### src/rtl/shift_engine_if.sv
// shift_engine bus: load/start handshake and register outputs.
// Driver side is master, the shift unit is slave.
interface shift_engine_if #(
  parameter int WIDTH = 14,
  parameter int AMT_W = 4
);
  logic [WIDTH-1:0] d;
  logic             load;
  logic             start;
  logic [AMT_W-1:0] amount;
  logic [1:0]       mode;
  logic             serial_in;
  logic [WIDTH-1:0] q;
  logic             serial_out;
  logic             busy;
  logic             done;

  modport master (
    output d, load, start, amount, mode, serial_in,
    input  q, serial_out, busy, done
  );

  modport slave (
    input  d, load, start, amount, mode, serial_in,
    output q, serial_out, busy, done
  );
endinterface

### src/rtl/shift_engine.sv
// Multi-bit shift unit: parallel load, then n single-bit
// shifts in LSL/LSR/ASR/ROL with start/busy/done handshake.
module shift_engine #(
  parameter int WIDTH = 14,
  parameter int AMT_W = 4
) (
  input logic           clock,
  input logic           reset_n,
  shift_engine_if.slave bus
);

  localparam logic [1:0] M_LSL = 2'b00;
  localparam logic [1:0] M_LSR = 2'b01;
  localparam logic [1:0] M_ASR = 2'b10;
  localparam logic [1:0] M_ROL = 2'b11;

  typedef enum logic [1:0] {
    S_IDLE  = 2'b00,
    S_SHIFT = 2'b01,
    S_DONE  = 2'b10
  } state_t;

  state_t           state;
  state_t           state_nx;
  logic [WIDTH-1:0] q_r;
  logic             so_r;
  logic [AMT_W-1:0] cnt;
  logic [1:0]       mode_r;
  logic [WIDTH-1:0] sh_q;
  logic             sh_out;
  logic             busy_c;
  logic             done_c;
  logic             accept;

  assign accept = bus.start && !bus.load;

  // State register
  always_ff @(posedge clock or negedge reset_n) begin
    if (!reset_n) state <= S_IDLE;
    else          state <= state_nx;
  end

  // Next-state logic
  always_comb begin
    state_nx = state;
    unique case (state)
      S_IDLE: begin
        if (accept)
          state_nx = (bus.amount != '0) ? S_SHIFT : S_DONE;
      end
      S_SHIFT: begin
        if (cnt == AMT_W'(1)) state_nx = S_DONE;
      end
      S_DONE:  state_nx = S_IDLE;
      default: state_nx = S_IDLE;
    endcase
  end

  // Handshake outputs decoded from state
  always_comb begin
    busy_c = (state == S_SHIFT);
    done_c = (state == S_DONE);
  end

  // One-bit shift result and leaving bit for the latched mode
  always_comb begin
    sh_q   = q_r;
    sh_out = 1'b0;
    unique case (1'b1)
      (mode_r == M_LSL): begin
        sh_q   = {q_r[WIDTH-2:0], bus.serial_in};
        sh_out = q_r[WIDTH-1];
      end
      (mode_r == M_LSR): begin
        sh_q   = {bus.serial_in, q_r[WIDTH-1:1]};
        sh_out = q_r[0];
      end
      (mode_r == M_ASR): begin
        sh_q   = {q_r[WIDTH-1], q_r[WIDTH-1:1]};
        sh_out = q_r[0];
      end
      (mode_r == M_ROL): begin
        sh_q   = {q_r[WIDTH-2:0], q_r[WIDTH-1]};
        sh_out = q_r[WIDTH-1];
      end
      default: ;
    endcase
  end

  // Datapath: load in IDLE, latch op on accept, shift in SHIFT
  always_ff @(posedge clock or negedge reset_n) begin
    if (!reset_n) begin
      q_r    <= '0;
      so_r   <= 1'b0;
      cnt    <= '0;
      mode_r <= M_LSL;
    end else begin
      unique case (state)
        S_IDLE: begin
          if (bus.load) begin
            q_r  <= bus.d;
            so_r <= 1'b0;
          end else if (bus.start) begin
            mode_r <= bus.mode;
            cnt    <= bus.amount;
          end
        end
        S_SHIFT: begin
          q_r  <= sh_q;
          so_r <= sh_out;
          cnt  <= cnt - AMT_W'(1);
        end
        default: ;
      endcase
    end
  end

  assign bus.q          = q_r;
  assign bus.serial_out = so_r;
  assign bus.busy       = busy_c;
  assign bus.done       = done_c;

endmodule

### src/flat_wrapper.sv
// flat-port wrapper written by rule: the top's interface ports become plain ports
module shift_engine_flat 
#(
  parameter int WIDTH = 14,
  parameter int AMT_W = 4
)
  (clock, reset_n, bus_d, bus_load, bus_start, bus_amount, bus_mode, bus_serial_in, bus_q, bus_serial_out, bus_busy, bus_done);
  shift_engine_if #(.WIDTH(WIDTH), .AMT_W(AMT_W)) bus_i ();
  input logic clock;
  input logic reset_n;
  input wire logic [$bits(bus_i.d)-1:0] bus_d;
  input wire logic [$bits(bus_i.load)-1:0] bus_load;
  input wire logic [$bits(bus_i.start)-1:0] bus_start;
  input wire logic [$bits(bus_i.amount)-1:0] bus_amount;
  input wire logic [$bits(bus_i.mode)-1:0] bus_mode;
  input wire logic [$bits(bus_i.serial_in)-1:0] bus_serial_in;
  output wire logic [$bits(bus_i.q)-1:0] bus_q;
  output wire logic [$bits(bus_i.serial_out)-1:0] bus_serial_out;
  output wire logic [$bits(bus_i.busy)-1:0] bus_busy;
  output wire logic [$bits(bus_i.done)-1:0] bus_done;
  assign bus_i.d = bus_d;
  assign bus_i.load = bus_load;
  assign bus_i.start = bus_start;
  assign bus_i.amount = bus_amount;
  assign bus_i.mode = bus_mode;
  assign bus_i.serial_in = bus_serial_in;
  assign bus_q = bus_i.q;
  assign bus_serial_out = bus_i.serial_out;
  assign bus_busy = bus_i.busy;
  assign bus_done = bus_i.done;
  shift_engine #(.WIDTH(WIDTH), .AMT_W(AMT_W)) u_core (.clock(clock), .reset_n(reset_n), .bus(bus_i));
endmodule
### config.mk
export PLATFORM = asap7
export DESIGN_NAME = shift_engine_flat
export DESIGN_NICKNAME = d
export VERILOG_FILES = /design/src/rtl/shift_engine_if.sv /design/src/rtl/shift_engine.sv /design/src/flat_wrapper.sv
export SDC_FILE = /design/constraint.sdc
export NUM_CORES = 1
export LEC_CHECK = 0
export ABC_AREA = 1
export BUFFER_PORTS_ARGS = -buffer_cell BUFx3_ASAP7_75t_R
export CAP_MARGIN = 15
export CORE_UTILIZATION = 55
export CORNER = BC
export DETAILED_ROUTE_END_ITERATION = 8
export GPL_TIMING_DRIVEN = 0
export PLACE_DENSITY_LB_ADDON = 0.25
export SYNTH_ARGS = -nofsm -noshare
export SYNTH_HDL_FRONTEND = slang
export SYNTH_SLANG_ARGS = --single-unit
export TNS_END_PERCENT = 100
### constraint.sdc
# times in ps, capacitances in fF
create_clock -name clock -period 229 [get_ports clock]
set_clock_uncertainty 10 [all_clocks]
set_input_delay 45.8 -clock clock [delete_from_list [all_inputs] [get_ports clock]]
set_output_delay 45.8 -clock clock [all_outputs]
set_load 5 [all_outputs]
* Word-level counts from Yosys, hierarchy flattened
Index checks and enable logic that the tools add are counted.
** Cells by class
- Bitwise logic cells :: 1
- Mux-type cells :: 13
- Equal/unequal tests :: 14
- Reduce and logical (&&, ||, !) cells :: 14
- Add/subtract/negate cells :: 1
** Operators by type and width (number)
- 14-bit case mux with 4 select lines :: 1
- 14-bit case mux with 2 select lines :: 1
- 14-bit two-way mux :: 1
- 3-bit AND reduction :: 3
- 4-bit two-way mux :: 2
- 2-bit inequality test (second input constant) :: 4
- 4-bit case mux with 2 select lines :: 1
- 2-bit == test (second input constant) :: 3
- 2-bit two-way mux :: 3
- 5-bit by 1-bit inequality test with 1-bit output (second input constant) :: 1
- 2-bit by 1-bit == test with 1-bit output (second input constant) :: 2
- 4-bit by 1-bit == test with 1-bit output (second input constant) :: 1
- 2-bit logical NOT :: 2
- 2-bit by 1-bit inequality test with 1-bit output (second input constant) :: 2
- 4-bit by 1-bit inequality test with 1-bit output (second input constant) :: 1
- 1-bit case mux with 2 select lines :: 2
- 2-bit case mux with 2 select lines :: 1
- 2-bit AND reduction :: 2
- 4-bit AND reduction :: 1
- 4-bit nonzero test :: 1
- 2-bit OR reduction :: 2
- 4-bit by 1-bit subtractor with 4-bit output (second input constant) :: 1
- 2-bit nonzero test :: 1
- 1-bit logical AND :: 1
- 3 further kinds :: 3
** Word-level totals
- Input bits :: 25
- Output and inout port bits :: 17
- Word-level logic and storage cells :: 49
- Bits in registers :: 23

* Logic depth before layout (Yosys ltp)
Gate-level depths: netlist of the first run.
- Depth after elaboration :: 4
- Mapped depth :: 7
- Mapped depth without buffers :: 7

* Least setup slack after synthesis of the first run
Ideal clock, no wire load.
- Path kind :: reg2reg
- Start :: reg u_core.state[0]
- End :: reg u_core.q_r[10] (netlist: u_core.bus.q[10])
- Setup time :: 14.9 ps
- Clock period less this slack :: 166.2 ps
- Buffers on the path :: 1
- Required time :: 204.1 ps
- Setup slack :: 62.8 ps
- Stages on the path, launching flop included :: 6
- Data arrival time :: 141.2 ps
- Cells stage by stage :: DFFASRHQNx1 -> INVx4 -> OAI21x1 -> BUFx4f -> AND2x2 -> AOI21x1
** On the way
- Word-level cells in the longest chain between the ends :: 3
- Elaborated cells between the ends (all ways) :: 7
- Classes of those cells :: eq/ne: 3; mux: 1; reduce/logical: 3
** RTL lines
- start, declared :: RTL line shift_engine.sv:23 : state_t state;
- start signal, assigned :: RTL line shift_engine.sv:40 : else state <= state_nx;
- 2-bit by 1-bit == test with 1-bit output / 2-bit logical NOT (equally long branches) :: RTL line shift_engine.sv:98 : unique case (state)
- 5-bit by 1-bit inequality test with 1-bit output (no source line), or another cell as far along
- 3-bit AND reduction (no source line)
- end signal, assigned :: RTL line shift_engine.sv:101 : q_r <= bus.d;
- end signal, assigned :: RTL line shift_engine.sv:109 : q_r <= sh_q;
- end, declared :: RTL line shift_engine.sv:25 : logic [WIDTH-1:0] q_r;
Parallel ways exist; a longest one is shown, timed or not.
A chain may end at the register's enable or synchronous reset.

* Final worst setup path of the first run
- Start :: reg u_core.state[1]
- End :: out bus_busy
** On the way
- Word-level cells in the longest chain between the ends :: 1
** RTL lines
- 2-bit by 1-bit == test with 1-bit output :: RTL line shift_engine.sv:61 : busy_c = (state == S_SHIFT);
- end, declared :: RTL line flat_wrapper.sv:19 : output wire logic [$bits(bus_i.busy)-1:0] bus_busy;
No other way between the ends.

==> metrics.md, run 1 <==
| Metric | Value |
|---|---|
| Period utilization | 0.932 |
| Antenna Violating Nets Remaining | 0 |
| Worst setup path class | register to primary output |
| Hpwl dp | 348 µm |
| Full die area | 79.5 µm² |
| Synth Warn # | 1 |
| Die width | 8.92 µm |
| Final Wtd Congestion | 0.509 |
| Wl on M2 | 162 µm |
| Part of the Yosys area used for sequential elements | 0.331 |
| M3 WL | 224 µm |
| GRT overflow | 0 |
| Total Nets Final | 292 |
| Nature of the critical path endpoint | primary output |
| Synth Flop Type | DFFASRHQNx1 |
| Syn Area/Cell | 0.133 µm² |
| Power per cell area | 46600 nW/µm² |
| Setup Viol. Count Final | 0 |
| DRC errors left | 0 |
| Antenna fix cells | 0 |
| Slew @ Worst Pin | 54.3 ps |
| H-tree Lvls | 1 |
| Core Area | 46.3 µm² |
| Share of flip-flops with an asynchronous set or reset | 1.00 |
| Crit path largest cell delay | 46 ps |
| Synthesized area | 26.3 µm² |
| WL M4 | 42 µm |
| Root buffer cell | BUFx2 |
| CTS tree | built |
| DRT Pass-1 Iters | 2 |
| P&R area growth vs syn | 24.2% |
| Post-route minimum period | 214 ps |
| Max frequency | 4680 MHz |
| CTS buffer count | 3 |
| Slowest CP cell | DFFASRHQNx1 |
| DR vias/cell | 5.76 |
| Final hold vios | 0 |
| Worst endpoint required time | 173 ps |
| Initial DRC count | 6 |
| RSZ-0062 raised after global routing | no |
| Synth top area share | 0.331 |
| Post-route setup TNS | 0 ps |
| Slew margin rel. | 0.830 |
| Starting Density | 0.569 |
| CP Cell Sequence | BUFx6f, INVx1, NOR2x2, BUFx3 |
| Post-CTS setup buffers | 0 |
| Largest net degree at the start of global routing | 24 |
| # hold bufs at CTS | 0 |
| IO Count | 42 |
| Max-slew violation count | 0 |
| Synth cell types | 24 |
| Leakage power | 17.2 nW |
| Vias in the first global route | 1760 |
| Total track usage | 0.0764 |
| Synth top cells by count | 41 x AOI21x1, 35 x NAND2x1, 25 x INVx1, 23 x DFFASRHQNx1, 16 x OAI21x1 |
| Status | complete, no violations |
| Post-route insts no fill | 316 |
| Clk slew on worst S/H paths | 29 ps |
| Total of max-cap violations | 0 |
| First-pass GRT wire length | 788 µm |
| Post_cts resized | 0 |
| Via count | 1821 |
| Sink Count | 23 |
| Dpl cells | 311 |
| Seq cells post-synth | 23 |
| DR top layer | M5 |
| CP startpoint kind | register |
| Routed WL | 452 µm |
| Worst-case clock buffer depth | 2 |
| Syn Inst Count | 198 |
| Ranking of synthesized cells by area | DFFASRHQNx1 33%, AOI21x1 18%, NAND2x1 12%, OAI21x1 7.1%, AND2x2 4.3% |
| Die H | 8.92 µm |
| HP Class | input port to register |
| Count leader, synth | AOI21x1 |
| Ratio of cells with drive above 1 in the final layout | 0.308 |
| # rows | 25 |
| Post-synth top area cell | DFFASRHQNx1 |
| Port Buffers | 41 |
| Routed WL per cell | 1.43 µm |
| Crit path max fanout | 8 |
| Clock latency on the worst-skew pair | 36 ps |
| Worst VDD drop | 9.26 mV |
| Crit path DAT | 158 ps |
-- registers in the layout, summed over array words and instances (netlist names) --
signal	count
u_core.state	2
u_core.cnt	4
u_core.mode_r	2
u_core.bus.q	14
u_core.bus.serial_out	1
-- worst paths after layout --
check                                 startpoint               endpoint  slack (ps)  depth (start not counted)
setup / recovery                 u_core.state[1]               bus_busy          15                          4
hold / removal                       bus_mode[0]       u_core.mode_r[0]           8                          3
setup reg to reg                 u_core.state[0]       u_core.bus.q[10]          44                          5
hold reg to reg            u_core.bus.serial_out  u_core.bus.serial_out          30                          1
max in group asynchronous                reset_n       u_core.mode_r[1]         184                          2
min in group asynchronous                reset_n        u_core.bus.q[7]          11                          2
-- through the flow --
stage / total power, W / instance area [µm²] / worst slack (ps) / util / hold WS, ps
final: 0.00152 / 32.7 / 15.5 / 0.706 / 8.25
after global routing: 0.00158 / 32.7 / 10.6 / 0.706 / 7.12
after CTS: 0.00153 / 32.6 / 16.2 / 0.705 / 0.0484
after detailed placement: 0.00146 / 32.3 / 50.5 / 0.699 / 29.5
after global placement: 0.00146 / 32.3 / 51.1 / 0.699 / 29.2
after floorplan: 0.00129 / 27.3 / 62.8 / - / 18.9
-- power by group --
part           switching [W]  internal [W]  leakage (nW)
Clock              0.0000474     0.0000235         0.174
Combinational       0.000646      0.000447          14.3
Sequential         0.0000937      0.000267          2.71
-- worst max-delay path, delay by kind of cell, from the launching register on --
family	cells	cell delay (ps)
buffers and inverters	3	55
DFF	1	46
and+or+nand+nor	1	18
-- cells in the final DEF (no fill, tap or decap) --
cell,instances
XOR2x2,3
INVx1,25
OAI21x1,16
NAND2x2,4
NOR3x1,2
AND3x1,4
NOR2x1,8
AOI21x1,41
BUFx12f,3
TIEHIx1,23
AO21x1,3
BUFx6f,4
BUFx3,42
NOR2x2,1
DFFASRHQNx1,23
OA21x2,2
OAI22x1,1
NAND2x1,35
BUFx4f,2
XNOR2x1,1
BUFx2,6
INVx4,2
NAND3x1,2
AND2x2,13
-- per-layer routing --
| layer | vias up | global-route usage |
|---|---|---|
| M1 | 738 | - |
| M2 | 964 | 0.166 |
| M3 | 93 | 0.154 |
| M4 | 26 | 0.0241 |
| M5 | 0 | 0.0275 |
| M6 | 0 | 0 |
| M7 | - | 0 |
-- logic make-up after synthesis --
| logic type | Yosys count | share of synthesized area |
|---|---|---|
| compound gates | 63 | 0.276 |
| buf+inv | 38 | 0.115 |
| xor+xnor | 4 | 0.0249 |
| simple gates | 69 | 0.251 |
| other cells | 1 | 0.00166 |
| flops | 23 | 0.331 |
-- layout make-up --
class	instances	area, µm²
Buffer	11	1.76
Clock buffer	4	0.292
Fill cell	266	13.6
Inverter	27	1.27
Multi-Input combinational cell	136	14.5
Sequential cell	23	8.72
Tap cell	50	1.46
Tie cell	23	1.01
Timing Repair Buffer	42	3.66
(Power assumes the default switching activity.)
==> run 2: changes to the inputs <==
--- a/config.mk
+++ b/config.mk
@@ -8,7 +8,9 @@
 export ABC_AREA = 1
 export BUFFER_PORTS_ARGS = -buffer_cell BUFx3_ASAP7_75t_R
 export CAP_MARGIN = 15
-export CORE_UTILIZATION = 55
+export CELL_PAD_IN_SITES_DETAIL_PLACEMENT = 0
+export CELL_PAD_IN_SITES_GLOBAL_PLACEMENT = 1
+export CORE_UTILIZATION = 44
 export CORNER = BC
 export DETAILED_ROUTE_END_ITERATION = 8
 export GPL_TIMING_DRIVEN = 0
==> run 2 against run 1 <==
Sequential cell count unchanged. First-iteration DRC count is 17% higher. Wire length grew 2.4%. Design area grew 0.54%. Maximum frequency up 0.18%. Largest cell class unchanged.
==> metrics.md, run 2 (same netlist as run 1, synthesis figures left out) <==
| Metric | Value |
|---|---|
| Status | complete, no violations |
| First-pass GRT wire length | 767 µm |
| Period utilization | 0.931 |
| Routed WL per cell | 1.44 µm |
| Most common cell after layout, fill and taps aside | BUFx3 |
| Vias in the first global route | 1778 |
| Antenna Violating Nets Remaining | 0 |
| Worst VDD drop | 8.97 mV |
| Hold-critical path endpoint | u_core.mode_r[0] |
| Power per cell area | 46300 nW/µm² |
| Crit path largest cell delay | 46 ps |
| P&R area growth vs syn | 24.9% |
| Port Buffers | 41 |
| Commonest cells after routing, fill and taps aside | 42 x BUFx3, 41 x AOI21x1, 35 x NAND2x1, 25 x INVx1 |
| Crit path DAT | 157 ps |
| Crit path max fanout | 8 |
| IO Count | 42 |
| Root buffer cell | BUFx2 |
| Largest net degree at the start of global routing | 24 |
| Post_cts resized | 0 |
| CP startpoint | u_core.state[1] |
| Slowest CP cell | DFFASRHQNx1 |
| Final Wtd Congestion | 0.529 |
| CP Cell Sequence | BUFx6f, INVx1, NOR2x2, BUFx3 |
| Cells on worst reg2reg path | 5 |
| R2R setup slack | 44 ps |
| # rows | 28 |
| DRC errors left | 0 |
| Ratio of cells with drive above 1 in the final layout | 0.308 |
| Dpl ws | 51.0 ps |
| H-tree Lvls | 1 |
| GRT overflow | 0 |
| Hold path cells | 3 |
| Max frequency | 4690 MHz |
| Antenna fix cells | 0 |
| Total of max-cap violations | 0 |
| Setup ws final | 15.9 ps |
| Initial DRC count | 7 |
| Max-slew violation count | 0 |
| Starting Density | 0.454 |
| Setup Viol. Count Final | 0 |
| Hpwl dp | 366 µm |
| Largest register FFs | 14 |
| Via count | 1798 |
| Die H | 9.74 µm |
| Slew margin rel. | 0.822 |
| Clock latency on the worst-skew pair | 36 ps |
| CP startpoint kind | register |
| Routed WL | 463 µm |
| Core Area | 58.0 µm² |
| Sink Count | 23 |
| DR vias/cell | 5.58 |
| DRT Pass-1 Iters | 3 |
| Slew @ Worst Pin | 56.8 ps |
| Worst setup path class | register to primary output |
| CP delay by family, top | buffers and inverters |
| Total Nets Final | 292 |
| RR Endpoint | u_core.bus.q[4] |
| Final hold vios | 0 |
| Die width | 9.74 µm |
| Leakage power | 17.2 nW |
| Total track usage | 0.0618 |
| Hold Startpoint | bus_mode[0] |
| Worst r2r src | u_core.state[0] |
| HP Class | input port to register |
| Post-route minimum period | 213 ps |
| Worst-case clock buffer depth | 2 |
| RSZ-0062 raised after global routing | no |
| Clk slew on worst S/H paths | 29 ps |
| CTS buffer count | 3 |
| Full die area | 94.8 µm² |
| Worst Path Buf+Inv | 3 |
| CTS tree | built |
| Worst endpoint required time | 173 ps |
| Post-route setup TNS | 0 ps |
| Nature of the critical path endpoint | primary output |
| Crit. path cell count | 4 |
==> run 2: cell counts in the layout (fill, tap and decap cells not counted) <==
Identical to the previous run, type by type.
==> run 2: routing by layer <==
| layer | up-vias | track usage | routed length (µm) |
|---|---|---|---|
| M1 | 738 | - | - |
| M2 | 957 | 0.138 | 187 |
| M3 | 74 | 0.121 | 223 |
| M4 | 29 | 0.0160 | 29 |
| M5 | 0 | 0.0264 | 23 |
| M6 | 0 | 0 | 0 |
| M7 | - | 0 | 0 |
==> run 2: layout make-up <==
class	instances	area [µm²]
fillers	339	25.1
multi-input cells	136	14.5
flip-flops and latches	23	8.72
repair buffers	42	3.66
plain buffers	11	1.76
well taps	56	1.63
inverters	27	1.27
tie cells	23	1.01
clock buffers	4	0.292
==> run 2: stage by stage <==
step | util | std cells | hold slack, ps | cell area (µm²) | power [W]
2_1_floorplan | - | 220 | 18.9 | 27.3 | 0.00129
3_3_place_gp | 0.561 | 317 | 29.3 | 32.5 | 0.00146
3_5_place_dp | 0.561 | 317 | 29.5 | 32.5 | 0.00146
4_1_cts | 0.567 | 322 | 7.72 | 32.9 | 0.00153
5_1_grt | 0.567 | 322 | 8.06 | 32.9 | 0.00158
6_report | 0.567 | 322 | 8.34 | 32.9 | 0.00152
==> run 2: timing repair <==
action	CTS	global route
hold buffers	1	0
endpoints found under the setup margin	0	0
endpoints found under the hold margin	8	0
setup buffers	0	0
==> run 2: worst register-to-register path, stage delays in order (launching register included) <==
cell,delay (ps)
DFFASRHQNx1,61
INVx4,16
OAI21x1,30
BUFx4f,31
AOI21x1,15
AOI21x1,9
==> run 2: power by group <==
part	total [W]	internal (W)	switching, W
Clock	0.0000703	0.0000235	0.0000468
Sequential	0.000361	0.000267	0.0000934
Combinational	0.00109	0.000447	0.000645
Total	0.00152	0.000737	0.000785
==> run 2: worst max-delay path by stage <==
stage                       endpoint  slack, ps
detailed placement  u_core.bus.q[10]         51
global route                bus_busy         10
global placement    u_core.bus.q[10]         50
floorplan           u_core.bus.q[10]         63
CTS                         bus_busy         15
finish                      bus_busy         16
==> run 3: changes to the inputs <==
--- a/config.mk
+++ b/config.mk
@@ -8,10 +8,11 @@
 export ABC_AREA = 1
 export BUFFER_PORTS_ARGS = -buffer_cell BUFx3_ASAP7_75t_R
 export CAP_MARGIN = 15
-export CELL_PAD_IN_SITES_DETAIL_PLACEMENT = 0
-export CELL_PAD_IN_SITES_GLOBAL_PLACEMENT = 1
-export CORE_UTILIZATION = 44
+export CELL_PAD_IN_SITES_DETAIL_PLACEMENT = 2
+export CELL_PAD_IN_SITES_GLOBAL_PLACEMENT = 2
+export CORE_UTILIZATION = 36
 export CORNER = BC
+export CTS_CLUSTER_DIAMETER = 50
 export DETAILED_ROUTE_END_ITERATION = 8
 export GPL_TIMING_DRIVEN = 0
 export PLACE_DENSITY_LB_ADDON = 0.25
==> run 3 against run 2 <==
Non-clock buffer count unchanged. First-iteration DRC count increased to 3.0 times the previous value. Sequential share of layout area decreased by 0.14 points. Clock-buffer cell count unchanged. Combinational power about the same. Setup slack got worse by 2.4 ps. Global-route usage increased by 0.53 points. Critical path depth unchanged. Worst hold slack got worse by 1.1 ps. Critical path type unchanged. Cell count increased by 1.9%. Largest cell class unchanged. Sequential power about the same.
==> metrics.md, run 3 (same netlist as run 1, synthesis figures left out) <==
| Metric | Value |
|---|---|
| DR vias/cell | 5.70 |
| Crit path max fanout | 8 |
| Clock latency on the worst-skew pair | 37 ps |
| Worst setup path class | register to primary output |
| IO Count | 42 |
| Core Area | 71.0 µm² |
| Antenna Violating Nets Remaining | 0 |
| Post-route setup TNS | 0 ps |
| Leakage power | 17.2 nW |
| Post-CTS setup buffers | 0 |
| Via count | 1869 |
| Period utilization | 0.941 |
| Most common cell after layout, fill and taps aside | BUFx3 |
| Worst r2r src | u_core.state[0] |
| Post-route minimum period | 215 ps |
| Placed Area | 32.7 µm² |
| Worst VDD drop | 7.82 mV |
| Nature of the critical path endpoint | primary output |
| Commonest cells after routing, fill and taps aside | 42 x BUFx3, 41 x AOI21x1, 35 x NAND2x1, 25 x INVx1 |
| R2R setup slack | 43 ps |
| Slew margin rel. | 0.818 |
| Status | complete, no violations |
| HP Class | input port to register |
| Largest net degree at the start of global routing | 24 |
| RSZ-0062 raised after global routing | no |
| Max frequency | 4640 MHz |
| Port Buffers | 41 |
| Sink Count | 23 |
| Cells on worst reg2reg path | 5 |
| GRT overflow | 0 |
| Total Power | 0.00154 W |
| Post-route cell area | 33.1 µm² |
| Full die area | 111 µm² |
| Crit path DAT | 160 ps |
| Setup ws final | 13.5 ps |
| Hold path cells | 3 |
| Hpwl dp | 442 µm |
| P&R area growth vs syn | 25.5% |
| Total track usage | 0.0670 |
| Total Nets Final | 292 |
| H-tree Lvls | 1 |
| Routed WL per cell | 1.75 µm |
| Die width | 10.6 µm |
| Dpl ws | 47.3 ps |
| Slew @ Worst Pin | 58.1 ps |
| Final hold vios | 0 |
| CTS tree | built |
| Worst-case clock buffer depth | 2 |
| Root buffer cell | BUFx2 |
| DRT Pass-1 Iters | 3 |
| Routed WL | 573 µm |
| Ratio of cells with drive above 1 in the final layout | 0.308 |
| DRC errors left | 0 |
| Hold-critical path endpoint | u_core.mode_r[1] |
| Largest register FFs | 14 |
| Total of max-cap violations | 0 |
| Clk slew on worst S/H paths | 31 ps |
| Setup Viol. Count Final | 0 |
| First-pass GRT wire length | 952 µm |
| CP startpoint kind | register |
| Die H | 10.6 µm |
| Worst endpoint required time | 173 ps |
| Power per cell area | 46600 nW/µm² |
| Vias in the first global route | 2024 |
| Initial DRC count | 21 |
| Starting Density | 0.371 |
| Final Wtd Congestion | 0.508 |
| CTS buffer count | 3 |
| RR Endpoint | u_core.bus.q[9] |
| Hold Startpoint | bus_mode[1] |
| Max-slew violation count | 0 |
| # rows | 31 |
| Antenna fix cells | 0 |
run 3: power breakdown:
part / switching, W / total [W] / internal, W
combinational: 0.000657 / 0.00110 / 0.000447
sequential: 0.0000959 / 0.000363 / 0.000267
clock: 0.0000506 / 0.0000742 / 0.0000235
total: 0.000804 / 0.00154 / 0.000738
run 3: worst max-delay path, stage by stage, from the launching register on:
cell and delay (ps):
DFFASRHQNx1 47, BUFx6f 19, INVx1 12, NOR2x2 18
BUFx3 24
run 3: through the flow:
stage / utilization / cells / hold slack [ps]
after CTS: 0.466 / 328 / 6.48
after global placement: 0.461 / 323 / 29.4
after floorplan: - / 220 / 18.9
after global routing: 0.466 / 328 / 5.72
final: 0.466 / 328 / 7.20
after detailed placement: 0.461 / 323 / 30.6
run 3: timing repair:
item,in CTS,in global routing
hold buffers,1,0
gates resized for setup,0,0
hold endpoints to repair,8,0
run 3: worst max path at each step:
stage / from / endpoint / slack [ps]
4_1_cts: u_core.state[1] / bus_busy / 12
3_3_place_gp: u_core.state[0] / u_core.bus.q[4] / 48
5_1_grt: u_core.state[1] / bus_busy / 6
6_report: u_core.state[1] / bus_busy / 14
2_1_floorplan: u_core.state[0] / u_core.bus.q[10] / 63
3_5_place_dp: u_core.state[0] / u_core.bus.q[4] / 47
run 3: area by class of cell:
class	count	area, µm²
sequential	23	8.72
buffer	11	1.76
tap	62	1.81
fill	495	37.9
clock buffer	4	0.292
inverter	27	1.27
tie	23	1.01
timing repair buffer	42	3.66
multi-input combinational	136	14.5
run 3: per-layer routing:
metal / global-route usage / wire (µm) / vias to the layer above
M1: - / - / 737
M2: 0.148 / 234 / 1046
M3: 0.139 / 287 / 66
M4: 0.0183 / 33 / 20
M5: 0.0198 / 18 / 0
M6: 0 / 0 / 0
M7: 0 / 0 / -
